$ cat config.mk
export PLATFORM = ihp-sg13g2
export DESIGN_NAME = alu_sequencer
export DESIGN_NICKNAME = d
export VERILOG_FILES = /design/src/rtl/alu_ctrl_pkg.sv /design/src/rtl/alu_op_decode.sv /design/src/rtl/alu_sequencer.sv
export SDC_FILE = /design/constraint.sdc
export NUM_CORES = 1
export LEC_CHECK = 0
export BUFFER_PORTS_ARGS = -buffer_cell sg13g2_buf_2
export CORE_MARGIN = 24
export CORE_UTILIZATION = 55
export DETAILED_ROUTE_END_ITERATION = 16
export PLACE_DENSITY_LB_ADDON = 0.12
export SETUP_SLACK_MARGIN = 0.2
export SLEW_MARGIN = 20
export SYNTH_ARGS = -nofsm -noshare
export SYNTH_HDL_FRONTEND = slang
export SYNTH_SLANG_ARGS = --single-unit
$ cat constraint.sdc
create_clock -name clock -period 1.5 [get_ports clock]
set_input_delay 0.375 -clock clock [delete_from_list [all_inputs] [get_ports clock]]
set_output_delay 0.375 -clock clock [all_outputs]
set_load 0.05 [all_outputs]
$ cat src/rtl/alu_ctrl_pkg.sv
// Shared ALU control definitions: opcode encodings, sequencer states and op classes.
// Used by alu_sequencer and alu_op_decode.
package alu_ctrl_pkg;

  localparam logic [4:0] OP_LDW  = 5'b00000;
  localparam logic [4:0] OP_LDWI = 5'b00001;
  localparam logic [4:0] OP_STW  = 5'b00010;
  localparam logic [4:0] OP_ADD  = 5'b00011;
  localparam logic [4:0] OP_SUB  = 5'b00100;
  localparam logic [4:0] OP_AND  = 5'b00101;
  localparam logic [4:0] OP_OR   = 5'b00110;
  localparam logic [4:0] OP_ROR  = 5'b00111;
  localparam logic [4:0] OP_ROL  = 5'b01000;
  localparam logic [4:0] OP_SHR  = 5'b01001;
  localparam logic [4:0] OP_SHL  = 5'b01010;
  localparam logic [4:0] OP_ADDI = 5'b01011;
  localparam logic [4:0] OP_ANDI = 5'b01100;
  localparam logic [4:0] OP_ORI  = 5'b01101;
  localparam logic [4:0] OP_MUL  = 5'b01110;
  localparam logic [4:0] OP_DIV  = 5'b01111;
  localparam logic [4:0] OP_NEG  = 5'b10000;
  localparam logic [4:0] OP_NOT  = 5'b10001;
  localparam logic [4:0] OP_BRN  = 5'b10010;
  localparam logic [4:0] OP_JR   = 5'b10011;
  localparam logic [4:0] OP_JAL  = 5'b10100;
  localparam logic [4:0] OP_IN   = 5'b10101;
  localparam logic [4:0] OP_OUT  = 5'b10110;
  localparam logic [4:0] OP_MFHI = 5'b10111;
  localparam logic [4:0] OP_MFLO = 5'b11000;
  localparam logic [4:0] OP_NOP  = 5'b11001;
  localparam logic [4:0] OP_HALT = 5'b11010;

  typedef enum logic [2:0] {
    ST_IDLE  = 3'd0,
    ST_LATCH = 3'd1,
    ST_EXEC  = 3'd2,
    ST_WB    = 3'd3,
    ST_DONE  = 3'd4,
    ST_HALT  = 3'd5
  } state_t;

  typedef enum logic [2:0] {
    CLS_ARITH   = 3'd0,
    CLS_MULDIV  = 3'd1,
    CLS_BRANCH  = 3'd2,
    CLS_JAL     = 3'd3,
    CLS_PASS    = 3'd4,
    CLS_HALT    = 3'd5,
    CLS_ILLEGAL = 3'd6
  } op_class_t;

  // Classes whose result goes back through Z.
  function automatic logic class_loads_z(input op_class_t cls);
    return (cls == CLS_ARITH) || (cls == CLS_JAL);
  endfunction

endpackage

$ cat src/rtl/alu_op_decode.sv
// Combinational opcode to op-class mapping; unassigned encodings report CLS_ILLEGAL.
module alu_op_decode
  import alu_ctrl_pkg::*;
(
  input  logic [4:0] opcode,
  output op_class_t  op_class
);

  // Pure lookup from the ALU opcode encoding.
  always_comb begin
    op_class = CLS_ILLEGAL;
    case (opcode)
      OP_LDW, OP_LDWI, OP_STW, OP_ADD, OP_SUB, OP_AND, OP_OR, OP_ROR,
      OP_ROL, OP_SHR, OP_SHL, OP_ADDI, OP_ANDI, OP_ORI, OP_NEG, OP_NOT:
        op_class = CLS_ARITH;
      OP_MUL, OP_DIV:
        op_class = CLS_MULDIV;
      OP_BRN, OP_JR:
        op_class = CLS_BRANCH;
      OP_JAL:
        op_class = CLS_JAL;
      OP_IN, OP_OUT, OP_MFHI, OP_MFLO, OP_NOP:
        op_class = CLS_PASS;
      OP_HALT:
        op_class = CLS_HALT;
      default:
        op_class = CLS_ILLEGAL;
    endcase
  end

endmodule

$ cat src/rtl/alu_sequencer.sv
// Execute-phase controller: IDLE/LATCH/EXEC/WB/DONE/HALT with registered strobes.
// Optional build macro ALU_SEQ_ILLEGAL_TRAP_EN completes opcodes 11011-11111 as illegal.
module alu_sequencer
  import alu_ctrl_pkg::*;
#(
  parameter int MUL_CYCLES = 32'sd2,
  parameter int DIV_CYCLES = 32'sd32
) (
  input  logic       clock,
  input  logic       reset,
  input  logic       issue_valid,
  output logic       issue_ready,
  input  logic [4:0] opcode,
  input  logic       brn_flag,
  output logic [4:0] alu_op,
  output logic       op_latch,
  output logic       inc_pc,
  output logic       z_load,
  output logic       hi_load,
  output logic       lo_load,
  output logic       pc_load,
  output logic       done_valid,
  input  logic       done_ready,
  output logic       done_illegal,
  output logic       halted
);

  localparam int MAX_CYCLES = (MUL_CYCLES > DIV_CYCLES) ? MUL_CYCLES : DIV_CYCLES;
  localparam int CNT_W      = $clog2(MAX_CYCLES + 32'sd1);
  localparam logic [CNT_W-1:0] MUL_LOAD = CNT_W'(MUL_CYCLES - 32'sd1);
  localparam logic [CNT_W-1:0] DIV_LOAD = CNT_W'(DIV_CYCLES - 32'sd1);
  localparam logic [CNT_W-1:0] CNT_ZERO = {CNT_W{1'b0}};
  localparam logic [CNT_W-1:0] CNT_ONE  = CNT_W'(1'b1);

  state_t          r_state;
  state_t          w_state_next;
  logic [4:0]      r_opcode;
  op_class_t       r_class;
  op_class_t       w_dec_class;
  op_class_t       w_in_class;
  op_class_t       w_cls;
  logic [CNT_W-1:0] r_cnt;
  logic            w_accept;
  logic            w_wb_next;

  logic r_issue_ready, r_op_latch, r_inc_pc, r_z_load, r_hi_load, r_lo_load;
  logic r_pc_load, r_done_valid, r_done_illegal, r_halted;
  logic w_issue_ready, w_op_latch, w_inc_pc, w_z_load, w_hilo_load;
  logic w_pc_load, w_done_valid, w_done_illegal, w_halted;

  // The branch condition goes to the ALU directly; the sequencer does not act on it.
  logic w_unused_brn;
  assign w_unused_brn = brn_flag;

  alu_op_decode u_decode (
    .opcode   (opcode),
    .op_class (w_dec_class)
  );

`ifdef ALU_SEQ_ILLEGAL_TRAP_EN
  assign w_in_class = w_dec_class;
`else
  // Without the trap, unassigned opcodes behave exactly like nop.
  always_comb begin
    w_in_class = w_dec_class;
    if (w_dec_class == CLS_ILLEGAL) begin
      w_in_class = CLS_PASS;
    end else begin
      w_in_class = w_dec_class;
    end
  end
`endif

  assign w_accept = issue_valid && (r_state == ST_IDLE);

  // Next-state logic.
  always_comb begin
    w_state_next = r_state;
    case (r_state)
      ST_IDLE: begin
        if (w_accept && (w_in_class == CLS_ILLEGAL)) begin
          w_state_next = ST_DONE;
        end else if (w_accept) begin
          w_state_next = ST_LATCH;
        end else begin
          w_state_next = ST_IDLE;
        end
      end
      ST_LATCH: w_state_next = ST_EXEC;
      ST_EXEC: begin
        if (r_cnt == CNT_ZERO) begin
          w_state_next = ST_WB;
        end else begin
          w_state_next = ST_EXEC;
        end
      end
      ST_WB: begin
        if (r_class == CLS_HALT) begin
          w_state_next = ST_HALT;
        end else begin
          w_state_next = ST_DONE;
        end
      end
      ST_DONE: begin
        if (done_ready) begin
          w_state_next = ST_IDLE;
        end else begin
          w_state_next = ST_DONE;
        end
      end
      ST_HALT: w_state_next = ST_HALT;
      default: w_state_next = ST_IDLE;
    endcase
  end

  // Output values for the coming state, so every output can be a flop aligned with its state.
  always_comb begin
    w_cls          = (r_state == ST_IDLE) ? w_in_class : r_class;
    w_wb_next      = (w_state_next == ST_WB);
    w_issue_ready  = (w_state_next == ST_IDLE);
    w_op_latch     = (w_state_next == ST_LATCH);
    w_inc_pc       = (w_state_next == ST_EXEC);
    w_z_load       = w_wb_next && class_loads_z(w_cls);
    w_hilo_load    = w_wb_next && (w_cls == CLS_MULDIV);
    w_pc_load      = w_wb_next && (w_cls != CLS_HALT);
    w_done_valid   = (w_state_next == ST_DONE);
    w_halted       = (w_state_next == ST_HALT);
`ifdef ALU_SEQ_ILLEGAL_TRAP_EN
    w_done_illegal = w_done_valid && (w_cls == CLS_ILLEGAL);
`else
    w_done_illegal = 1'b0;
`endif
  end

  // State, captured opcode/class and registered outputs.
  always_ff @(posedge clock) begin
    if (reset) begin
      r_state        <= ST_IDLE;
      r_opcode       <= OP_NOP;
      r_class        <= CLS_PASS;
      r_issue_ready  <= 1'b1;
      r_op_latch     <= 1'b0;
      r_inc_pc       <= 1'b0;
      r_z_load       <= 1'b0;
      r_hi_load      <= 1'b0;
      r_lo_load      <= 1'b0;
      r_pc_load      <= 1'b0;
      r_done_valid   <= 1'b0;
      r_done_illegal <= 1'b0;
      r_halted       <= 1'b0;
    end else begin
      r_state <= w_state_next;
      if (w_accept) begin
        r_opcode <= opcode;
        r_class  <= w_in_class;
      end else begin
        r_opcode <= r_opcode;
        r_class  <= r_class;
      end
      r_issue_ready  <= w_issue_ready;
      r_op_latch     <= w_op_latch;
      r_inc_pc       <= w_inc_pc;
      r_z_load       <= w_z_load;
      r_hi_load      <= w_hilo_load;
      r_lo_load      <= w_hilo_load;
      r_pc_load      <= w_pc_load;
      r_done_valid   <= w_done_valid;
      r_done_illegal <= w_done_illegal;
      r_halted       <= w_halted;
    end
  end

  // Latency counter: loaded in LATCH, counts down in EXEC and saturates at zero.
  always_ff @(posedge clock) begin
    if (reset) begin
      r_cnt <= CNT_ZERO;
    end else if (r_state == ST_LATCH) begin
      case (r_opcode)
        OP_MUL:  r_cnt <= MUL_LOAD;
        OP_DIV:  r_cnt <= DIV_LOAD;
        default: r_cnt <= CNT_ZERO;
      endcase
    end else if ((r_state == ST_EXEC) && (r_cnt != CNT_ZERO)) begin
      r_cnt <= r_cnt - CNT_ONE;
    end else begin
      r_cnt <= r_cnt;
    end
  end

  assign issue_ready  = r_issue_ready;
  assign alu_op       = r_opcode;
  assign op_latch     = r_op_latch;
  assign inc_pc       = r_inc_pc;
  assign z_load       = r_z_load;
  assign hi_load      = r_hi_load;
  assign lo_load      = r_lo_load;
  assign pc_load      = r_pc_load;
  assign done_valid   = r_done_valid;
  assign done_illegal = r_done_illegal;
  assign halted       = r_halted;

endmodule

Yosys cells after proc, flatten, opt, wreduce, memory -nomap -nowiden
Memories as Yosys holds them, arrays and structs flattened.
Cells that the tools add are included.
{"block": "totals", "n_memories": 1, "in_bits": 10, "reg_bits": 25, "elab_cells": 56, "rom_bits": 96, "out_inout_bits": 15}
{"memory": "(name not given)", "depth": 32, "width": 3, "rd": 1, "rd_clocked_by_memory_dff": 0, "wr": 0, "line_no": "alu_op_decode.sv:12", "text": "case (opcode)"}
{"block": "op_classes", "n_reduce_logical": 13, "n_mux": 11, "eq_ne": 18, "add_sub_neg": 1}
{"op": "== test 3 bit, second input constant", "n": 7}
{"op": "one-hot mux 3 bit (6 select lines)", "n": 1}
{"op": "== test 3 x 2 -> 1 bit, second input constant", "n": 5}
{"op": "2-to-1 mux 3 bit", "n": 4}
{"op": "2-to-1 mux 6 bit", "n": 2}
{"op": "== test 5 x 4 -> 1 bit, second input constant", "n": 2}
{"op": "one-hot mux 5 bit (2 select lines)", "n": 1}
{"op": "== test 3 x 1 -> 1 bit, second input constant", "n": 3}
{"op": "logical NOT 3 bit", "n": 3}
{"op": "logical AND 1 bit", "n": 6}
{"op": "logical NOT 6 bit", "n": 1}
{"op": "nonzero test 6 bit", "n": 1}
{"op": "subtractor 6 x 1 -> 6 bit, second input constant", "n": 1}
{"op": "2-to-1 mux 1 bit", "n": 3}
{"op": "!= test 3 bit, second input constant", "n": 1}
{"op": "nonzero test 2 bit", "n": 1}
{"op": "logical OR 1 bit", "n": 1}

Logic depth before layout (Yosys ltp)
Gate-level depths: netlist of run 1.
An unclocked memory read counts as a cell.
{"block": "depth", "ltp_word": 9, "ltp_mapped": 7, "depth_no_buf": 5}

Cells and area by module
A second synthesis of run 1 with hierarchy kept.
{"block": "unflattened", "hier_cells": 165, "area_unflattened_um2": 2592.7}
{"module": "alu_sequencer", "instances": 1, "cells_each": 149, "area_each_um2": 2442.1, "seq_area_each_um2": 1224.7}
{"module": "alu_op_decode", "instances": 1, "cells_each": 16, "area_each_um2": 150.6, "seq_area_each_um2": 0.0}

Least setup slack after synthesis of run 1
OpenSTA, ideal clock, no wires.
{"block": "synth_timing", "path_kind": "register to register", "start": "register r_opcode[1] (netlist: alu_op[1])", "end": "register r_cnt[2]", "path_stages_with_launch": 6, "synth_period_minus_slack_ns": 1.080, "setup_slack_ns": 0.420, "required_time_ns": 1.374, "setup_ns": 0.126, "arrival_ns": 0.954, "path_buffers": 0, "cell_sequence": "dfrbpq_1 -> nor2b_1 -> and4_1 -> nand2_1 -> a21o_1 -> a21oi_1"}
{"block": "synth_between", "elab_chain_cells": 3, "word_cells_on_any_way": 4, "cone_classes": "2 x eq/ne; 2 x mux"}
{"element": "start: declaration", "line_no": "alu_sequencer.sv:37", "text": "logic [4:0] r_opcode;"}
{"element": "start signal: assignment", "line_no": "alu_sequencer.sv:154", "text": "r_opcode <= opcode;"}
{"element": "start signal: assignment", "line_no": "alu_sequencer.sv:157", "text": "r_opcode <= r_opcode;"}
{"element": "== test 5 x 4 -> 1 bit", "line_no": "alu_sequencer.sv:178", "text": "case (r_opcode)"}
{"element": "one-hot mux 5 bit (2 select lines) *", "line_no": "alu_sequencer.sv:178"}
{"element": "2-to-1 mux 6 bit *", "line_no": "alu_sequencer.sv:177", "text": "end else if (r_state == ST_LATCH) begin"}
{"element": "end signal: assignment", "line_no": "alu_sequencer.sv:184", "text": "r_cnt <= r_cnt - CNT_ONE;"}
{"element": "end signal: assignment", "line_no": "alu_sequencer.sv:186", "text": "r_cnt <= r_cnt;"}
{"element": "end: declaration", "line_no": "alu_sequencer.sv:42", "text": "logic [CNT_W-1:0] r_cnt;"}
Every way passes the cells marked *; elsewhere a longest branch is shown, timed or not.
A chain may end at the register's enable or synchronous reset.

Worst setup path in the final report of run 1
{"block": "layout_timing", "start": "register r_cnt[1]", "end": "register r_z_load (netlist: z_load)"}
{"block": "layout_between", "elab_chain_cells": 5}
{"element": "logical NOT 6 bit", "line_no": "alu_sequencer.sv:91", "text": "if (r_cnt == CNT_ZERO) begin"}
{"element": "2-to-1 mux 1 bit", "line_no": "alu_sequencer.sv:91"}
{"element": "one-hot mux 3 bit (6 select lines)", "line_no": "alu_sequencer.sv:79", "text": "case (r_state)"}
{"element": "== test 3 x 2 -> 1 bit", "line_no": "alu_sequencer.sv:119", "text": "w_wb_next = (w_state_next == ST_WB);"}
{"element": "logical AND 1 bit", "line_no": "alu_sequencer.sv:123", "text": "w_z_load = w_wb_next && class_loads_z(w_cls);"}
{"element": "end signal: assignment", "line_no": "alu_sequencer.sv:163", "text": "r_z_load <= w_z_load;"}
{"element": "end: declaration", "line_no": "alu_sequencer.sv:46", "text": "logic r_issue_ready, r_op_latch, r_inc_pc, r_z_load, r_hi_load, r_lo_load;"}
Every way passes these cells.

==> results of run 1 <==
path summary, 6_finish.rpt:
path            start        to  slack, ns  depth (start not counted)
min reg2reg  r_cnt[5]  r_cnt[5]       0.29                          2
min          r_cnt[5]  r_cnt[5]       0.29                          2
max reg2reg  r_cnt[1]    z_load       0.32                          6
max          r_cnt[1]    z_load       0.32                          6
report_power, final:
group	internal, mW	switching [mW]	total (mW)
Sequential	0.975	0.0401	1.01
Combinational	0.149	0.219	0.368
Clock	0.0732	0.143	0.216
state kept, by name (all words and copies together) (netlist names):
signal       flops
alu_op           5
inc_pc           1
op_latch         1
r_cnt            6
r_state          3
issue_ready      1
pc_load          1
halted           1
done_valid       1
lo_load          1
z_load           1
r_class          3
layout by cell type (no fill, tap or decap):
cell type  count
and4_1         1
nor3_2         1
nor2_1        14
nand2_2        1
or3_1          3
or2_1          6
nor4_2         2
and2_1         4
nor2b_2        1
nor2b_1        9
dfrbpq_1      25
or3_2          1
mux2_1         3
nand3_1        4
nand2b_1       2
nor4_1         2
nor3_1         4
nand4_1        1
nand3b_1       1
nand2b_2       1
a21oi_1       17
a21o_1         5
a22oi_1        2
inv_1         11
o21ai_1       11
buf_2         29
nand2_1       14
tiehi         25
tielo          1
buf_1          4
logic make-up (layout without fill, tap and decap cells):
family,Yosys count,count (layout)
flops,25,25
compound gates,35,35
buf+inv,15,44
simple gates,72,72
other cells,2,26
mux,3,3
per-layer routing:
layer	up-vias	share of wire	wire (um)	global-route usage
Metal1	612	-	-	-
Metal2	460	0.56	2200	0.118
Metal3	16	0.43	1700	0.0655
Metal4	0	0.012	49	0
Metal5	-	0	0	0
area by class of cell:
class / instances / area, um^2
Timing Repair Buffer: 28 / 247
Multi-Input combinational cell: 110 / 1070
Inverter: 8 / 43.5
Tie cell: 26 / 189
Sequential cell: 25 / 1220
Fill cell: 205 / 1140
Clock buffer: 5 / 45.4
Clock inverter: 3 / 16.3
worst max-delay path, stage by stage, from the launching register on:
cell,delay (ns)
dfrbpq_1,0.24
nor4_2,0.14
buf_2,0.13
nand2_2,0.09
or3_1,0.18
or2_1,0.13
nor4_2,0.13
metrics by stage:
stage,setup WS (ns),total power [mW],util
after floorplan,0.420,1.30,-
after global placement,0.205,1.37,0.691
after detailed placement,0.186,1.38,0.691
after CTS,0.269,1.59,0.711
after global routing,0.235,1.66,0.713
final,0.325,1.60,0.713
timing repair:
| action | CTS | global route |
|---|---|---|
| setup endpoints to repair | 4 | 3 |
| endpoints found under the hold margin | 0 | 0 |
| pin swaps | 1 | 1 |
| setup buffers | 2 | 1 |
| gates cloned | 0 | 0 |
==> flow_summary.json, run 1 <==
{
  "tightest_slew_ns": 0.240,
  "n_tap_cell": 0,
  "drt_wl_total_um": 3940,
  "cts_buffers": 5,
  "period_needed_ns": 1.18,
  "synth_top_cells_by_area": "dfrbpq_1 51%, a21oi_1 6.4%, nand2_1 4.2%, nor2_1 4.2%, o21ai_1 4.1%",
  "via_per_inst": 5.31,
  "cts_sinks": 25,
  "synthMuxAreaShare": 0.0226,
  "gp_congestion": 0.467,
  "dr.pass1.iters": 4,
  "p_leak_nw": 81.3,
  "grt_pass1_vias": 1080,
  "grt-ovfl-total": 0,
  "clock.fmax_mhz": 851,
  "yosys.area_share.xor_xnor": 0,
  "vias": 1088,
  "io_pins": 25,
  "start_util": 0.606,
  "worstSetupEndpointType": "flop",
  "clockBufferDepth": 2,
  "hold_violations": 0,
  "htreeDepth": 2,
  "diodes": 0,
  "place_area_um2": 2750,
  "die_height_um": 114,
  "fp.dieW_um": 114,
  "ys_ff_latch": 25,
  "cts-hold-fix-buffers": 0,
  "drv_fanout": 0,
  "dp_hpwl_um": 3100,
  "cp.arrival_ns": 1.25,
  "ys_warn_count": 1,
  "synth_common_cells": "25 x dfrbpq_1, 17 x a21oi_1, 14 x nand2_1, 14 x nor2_1, 11 x o21ai_1",
  "grt_setup_unrepaired": "false",
  "clk_pin_slew_ns": 0.08,
  "holdWs_ns": 0.288,
  "drtAntennaViolNets": 0,
  "relSlewSlack": 0.904,
  "skew_ns": 0.0161,
  "drive_above_1_share": 0.176,
  "final_cells": 205,
  "portBuffers": 22,
  "finalSetupTns_ns": 0,
  "finalSetupViolations": 0,
  "synth_comb_area_leader": "simple AND/OR/NAND/NOR gates",
  "syn_avg_cell_area_um2": 15.9,
  "yosysMostFrequentCell": "dfrbpq_1",
  "crit_required_ns": 1.57,
  "critPathLaunchType": "flop",
  "first_iter_violations": 32,
  "avgRoutedWirePerCell_um": 19.2,
  "cts_root_buf": "buf_2",
  "die_area_um2": 13000,
  "cap_violations": 0,
  "ir_drop_v": 0.00511,
  "grt_pass1_wl_um": 6290,
  "clock_latency_ns": 0.21,
  "outcome": "finished, final reports clean",
  "synth_cells": 152,
  "worstPathMaxFanout": 5,
  "synthSimpleGateAreaFrac": 0.281,
  "syn-cell-area_um2": 2410,
  "grt_max_degree": 9,
  "track_usage": 0.0443,
  "drcViolationCount": 0,
  "power_density_nw_per_um2": 564,
  "cts_resized": 0,
  "cts_tree": "done",
  "finalInstanceArea_um2": 2840,
  "synth_top_area_cell": "dfrbpq_1",
  "netlist.area_leader.share": 0.508,
  "core_um2": 3980,
  "antenna_found_initial": 0,
  "synth.distinct_cells": 30,
  "dp.cells": 194,
  "ys.flop_type": "dfrbpq_1",
  "area_delta_synth_final_pct": 17.7,
  "seq_area_frac_synth": 0.508,
  "synth-compound-area-share": 0.141,
  "crit_type": "flop to flop",
  "fin_nets": 214,
  "fin_crit_sh": 0.783,
  "min_path_type": "flop to flop",
  "rows": 16,
  "slew_viol_final": 0
}
Power figures use the tool's default switching activity.
==> inputs of run 2 (changes only) <==
==> constraint.sdc (replaced) <==
create_clock -name clock -period 1.1 [get_ports clock]
set_input_delay 0.275 -clock clock [delete_from_list [all_inputs] [get_ports clock]]
set_output_delay 0.275 -clock clock [all_outputs]
set_load 0.05 [all_outputs]
==> run 2 against run 1 <==
  * The run now ends with setup timing unresolved
  * Register-to-register slack lost 0.33 ns
  * Largest power group unchanged
  * Sequential power grew 38%
  * Sequential share of layout area shrank 4.5 points
  * Cell count grew 17%
  * Sequential cell count is the same
  * Critical path depth grew 1
  * Total power grew 52%
  * Die area is the same
  * Non-clock buffer count grew 35
  * Critical endpoint is now r_state[0]
  * Wire length grew 25%
==> flow_summary.json, run 2 (synthesis results as in run 1) <==
{
  "outcome": "complete, but fails checks",
  "violations": "setup timing",
  "core_um2": 3980,
  "cts_root_buf": "buf_2",
  "critPathLaunchType": "flop",
  "finalSetupViolations": 1,
  "crit_required_ns": 1.17,
  "period_needed_ns": 1.11,
  "dp_hpwl_um": 3250,
  "portBuffers": 22,
  "cts_tree": "done",
  "cts_sinks": 25,
  "grt_pass1_vias": 1250,
  "cap_violations": 0,
  "die_height_um": 114,
  "tightest_slew_ns": 0.179,
  "clk_pin_slew_ns": 0.08,
  "fin_nets": 249,
  "avgRoutedWirePerCell_um": 20.5,
  "start_util": 0.606,
  "clockBufferDepth": 2,
  "min_path_type": "input pin to flop",
  "layout_common_cells": "33 x buf_1, 32 x buf_2, 25 x tiehi",
  "holdWs_ns": 0.277,
  "diodes": 0,
  "worstSetupEndpointType": "flop",
  "drv_fanout": 0,
  "first_iter_violations": 89,
  "finalInstanceArea_um2": 3220,
  "antenna_found_initial": 0,
  "grt_setup_unrepaired": "true",
  "top_register": "r_cnt",
  "place_area_um2": 2840,
  "drt_wl_total_um": 4920,
  "fp.dieW_um": 114,
  "power_density_nw_per_um2": 751,
  "grt_max_degree": 9,
  "worstPathMaxFanout": 4,
  "cts_buffers": 5,
  "via_per_inst": 5.37,
  "drtAntennaViolNets": 0,
  "finalWorstSetupSlack_ns": -0.00856,
  "gp_congestion": 0.476,
  "p_leak_nw": 69.4,
  "drcViolationCount": 0,
  "clock.fmax_mhz": 902,
  "rows": 16,
  "grt_pass1_wl_um": 7500,
  "track_usage": 0.0528,
  "largest_register_ff_count": 6,
  "power_mw": 2.42,
  "hold_violations": 0,
  "dr.pass1.iters": 4,
  "slew_viol_final": 0,
  "skew_ns": 0.0159,
  "htreeDepth": 2,
  "io_pins": 25,
  "die_area_um2": 13000,
  "drive_above_1_share": 0.296,
  "relSlewSlack": 0.929,
  "fin_crit_sh": 1.01,
  "crit_type": "flop to flop",
  "n_tap_cell": 0,
  "cp.arrival_ns": 1.18,
  "ir_drop_v": 0.00496,
  "clock_latency_ns": 0.21,
  "grt-ovfl-total": 0,
  "area_delta_synth_final_pct": 33.8,
  "vias": 1288,
  "layout_commonest_cell": "buf_1"
}
run 2: power by group:
group          total, mW  internal, mW  switching (mW)
Clock              0.290        0.0997           0.190
Combinational      0.741         0.343           0.399
Sequential          1.39          1.34          0.0484
Total               2.42          1.78           0.637
run 2: final timing paths:
path	from	to	slack, ns	cells after the start
setup / recovery	r_cnt[2]	r_state[0]	-0.009	7
hold / removal	opcode[1]	alu_op[1]	0.28	3
setup reg to reg	r_cnt[2]	r_state[0]	-0.009	7
hold reg to reg	r_cnt[5]	r_cnt[5]	0.29	2
run 2: timing repair:
action	in CTS	in global routing
resized for setup	8	21
hold buffers	0	0
endpoints found under the setup margin	19	24
setup buffers	21	7
pin swaps	13	5
run 2: routing by layer:
metal | vias to the layer above | routed length, um | track usage
Metal2 | 550 | 2810 | 0.146
Metal4 | 0 | 265 | 0.00483
Metal1 | 682 | - | -
Metal3 | 56 | 1850 | 0.0703
Metal5 | - | 0 | 0
run 2: cell type report:
| class | instances | area [um^2] |
|---|---|---|
| clock inverter | 3 | 16.3 |
| inverter | 8 | 43.5 |
| multi-input combinational | 110 | 1140 |
| fill | 156 | 753 |
| tie | 26 | 189 |
| timing repair buffer | 63 | 546 |
| sequential | 25 | 1250 |
| clock buffer | 5 | 45.4 |
run 2: through the flow:
stage	setup WS, ns	util	instances	setup TNS, ns
floorplan	0.111	-	176	0
global placement	0.0662	0.714	204	0
detailed placement	0.0243	0.714	204	0
CTS	0.0281	0.776	233	0
global route	-0.102	0.811	240	-0.466
finish	-0.00856	0.811	240	-0.00856
run 2: critical path: stages, from the launching register on:
cell and delay, ns:
dfrbpq_2 0.21, nor4_2 0.14, buf_2 0.13, nand2_2 0.07, buf_1 0.08, o21ai_1 0.10
a21o_1 0.14, nor2b_2 0.10
==> inputs of run 3 (changes only) <==
--- a/config.mk
+++ b/config.mk
@@ -9,7 +9,7 @@
 export CORE_MARGIN = 24
 export CORE_UTILIZATION = 55
 export DETAILED_ROUTE_END_ITERATION = 16
-export PLACE_DENSITY_LB_ADDON = 0.12
+export PLACE_DENSITY = 0.8
 export SETUP_SLACK_MARGIN = 0.2
 export SLEW_MARGIN = 20
 export SYNTH_ARGS = -nofsm -noshare
==> run 3 against run 2 <==
  * The run still ends with setup timing unresolved
  * Maximum frequency fell by 0.48%
  * Wire length is 2.3% higher
  * Die area unchanged
==> flow_summary.json, run 3 (synthesis results as in run 1) <==
{
  "outcome": "complete, but fails checks",
  "violations": "setup timing",
  "ir_drop_v": 0.00696,
  "crit_required_ns": 1.20,
  "crit_path_end": "r_cnt[4]",
  "n_tap_cell": 0,
  "worstReg2RegStart": "r_cnt[0]",
  "clock_latency_ns": 0.21,
  "grt_pass1_vias": 1238,
  "p_leak_nw": 67.4,
  "cp.arrival_ns": 1.21,
  "r2r-end": "r_cnt[4]",
  "avgRoutedWirePerCell_um": 21.0,
  "portBuffers": 22,
  "cts_tree": "done",
  "clk_pin_slew_ns": 0.08,
  "drive_above_1_share": 0.308,
  "die_area_um2": 13000,
  "first_iter_violations": 138,
  "core_um2": 3980,
  "critPathTopFamily": "buffers and inverters",
  "finalWorstSetupSlack_ns": -0.0139,
  "cpMaxStageDelayCell": "dfrbpq_2",
  "dp_hpwl_um": 3320,
  "fp.dieW_um": 114,
  "reg2reg_depth": 9,
  "io_pins": 25,
  "finalSetupTns_ns": -0.0139,
  "worstSetupEndpointType": "flop",
  "cts_buffers": 5,
  "htreeDepth": 2,
  "critical_path_buf_inv_count": 4,
  "drv_fanout": 0,
  "cts-hold-fix-buffers": 0,
  "layout_common_cells": "35 x buf_2, 29 x buf_1, 25 x tiehi",
  "drt_wl_total_um": 5030,
  "clockBufferDepth": 2,
  "drtAntennaViolNets": 0,
  "via_per_inst": 5.50,
  "grt_max_degree": 9,
  "diodes": 0,
  "reg2reg_slack_ns": -0.01,
  "skew_ns": 0.0106,
  "layout_commonest_cell": "buf_2",
  "dr.pass1.iters": 4,
  "grt_pass1_wl_um": 7570,
  "antenna_found_initial": 0,
  "crit_type": "flop to flop",
  "path_cells": "nor4_2 -> buf_2 -> buf_1 -> buf_1 -> buf_2 -> a21oi_2 -> nor2_2 -> nor3_2 -> a21o_1",
  "cts_sinks": 25,
  "relSlewSlack": 0.915,
  "path_depth": 9,
  "grt-ovfl-total": 0,
  "grt_setup_unrepaired": "true",
  "period_needed_ns": 1.11,
  "top_register": "r_cnt",
  "slew_viol_final": 0,
  "cp-startpoint": "r_cnt[0]",
  "clock.fmax_mhz": 898,
  "worstPathMaxFanout": 3,
  "area_delta_synth_final_pct": 34.0,
  "die_height_um": 114,
  "max_stage_delay_ns": 0.21,
  "vias": 1320,
  "rows": 16,
  "track_usage": 0.0532,
  "gp_congestion": 0.470,
  "drcViolationCount": 0,
  "power_density_nw_per_um2": 754,
  "start_util": 0.606,
  "fin_nets": 249,
  "final_core_util": 0.812,
  "hold_violations": 0,
  "critPathLaunchType": "flop",
  "min_path_type": "input pin to flop",
  "finalSetupViolations": 1,
  "largest_register_ff_count": 6,
  "cts_root_buf": "buf_2",
  "cap_violations": 0,
  "fin_crit_sh": 1.01,
  "tightest_slew_ns": 0.213
}
-- run 3: worst min-delay path by stage --
stage / startpoint / end / slack (ns) / depth (start not counted)
floorplan: r_cnt[5] / r_cnt[5] / 0.25 / 2
global placement: r_cnt[5] / r_cnt[5] / 0.27 / 2
detailed placement: r_cnt[5] / r_cnt[5] / 0.27 / 2
CTS: reset / r_state[1] / 0.25 / 3
global route: reset / r_state[1] / 0.25 / 3
finish: reset / r_state[1] / 0.27 / 3
-- run 3: what timing repair did --
item                       4_1_cts  5_1_grt
setup endpoints to repair       21       25
setup buffers                   23        5
resized for setup               10       24
gates cloned                     0        0
hold endpoints to repair         0        0
pin swaps                       12        6
-- run 3: power by group --
| part | internal (mW) | switching, mW |
|---|---|---|
| combinational | 0.348 | 0.405 |
| sequential | 1.34 | 0.0519 |
| clock | 0.0996 | 0.190 |
-- run 3: layer usage --
layer	share of wire	routed length, um	GRT usage	vias to the layer above
Metal2	0.54	2730	0.148	575
Metal4	0.071	356	0.00111	0
Metal3	0.39	1950	0.0734	66
Metal1	-	-	-	679
Metal5	0	0	0	-
-- run 3: layout make-up --
class / instances / area (um^2)
timing repair buffer: 63 / 550
sequential: 25 / 1240
tie: 26 / 189
inverter: 8 / 43.5
multi-input combinational: 110 / 1140
clock inverter: 3 / 16.3
fill: 157 / 748
clock buffer: 5 / 45.4
-- run 3: worst register-to-register path, stage by stage (launching register included) --
cell	delay, ns
dfrbpq_2	0.21
nor4_2	0.18
buf_2	0.12
buf_1	0.07
buf_1	0.08
buf_2	0.09
a21oi_2	0.06
nor2_2	0.07
nor3_2	0.03
a21o_1	0.11
-- run 3: metrics by stage --
stage | setup slack [ns] | power (mW) | cell area, um^2 | hold slack [ns] | instances
floorplan | 0.111 | 1.80 | 2630 | 0.254 | 176
global placement | 0.0272 | 1.90 | 2840 | 0.268 | 204
detailed placement | -0.00419 | 1.92 | 2840 | 0.271 | 204
CTS | 0.0522 | 2.30 | 3100 | 0.254 | 235
global route | -0.0666 | 2.54 | 3230 | 0.254 | 240
finish | -0.0139 | 2.44 | 3230 | 0.265 | 240
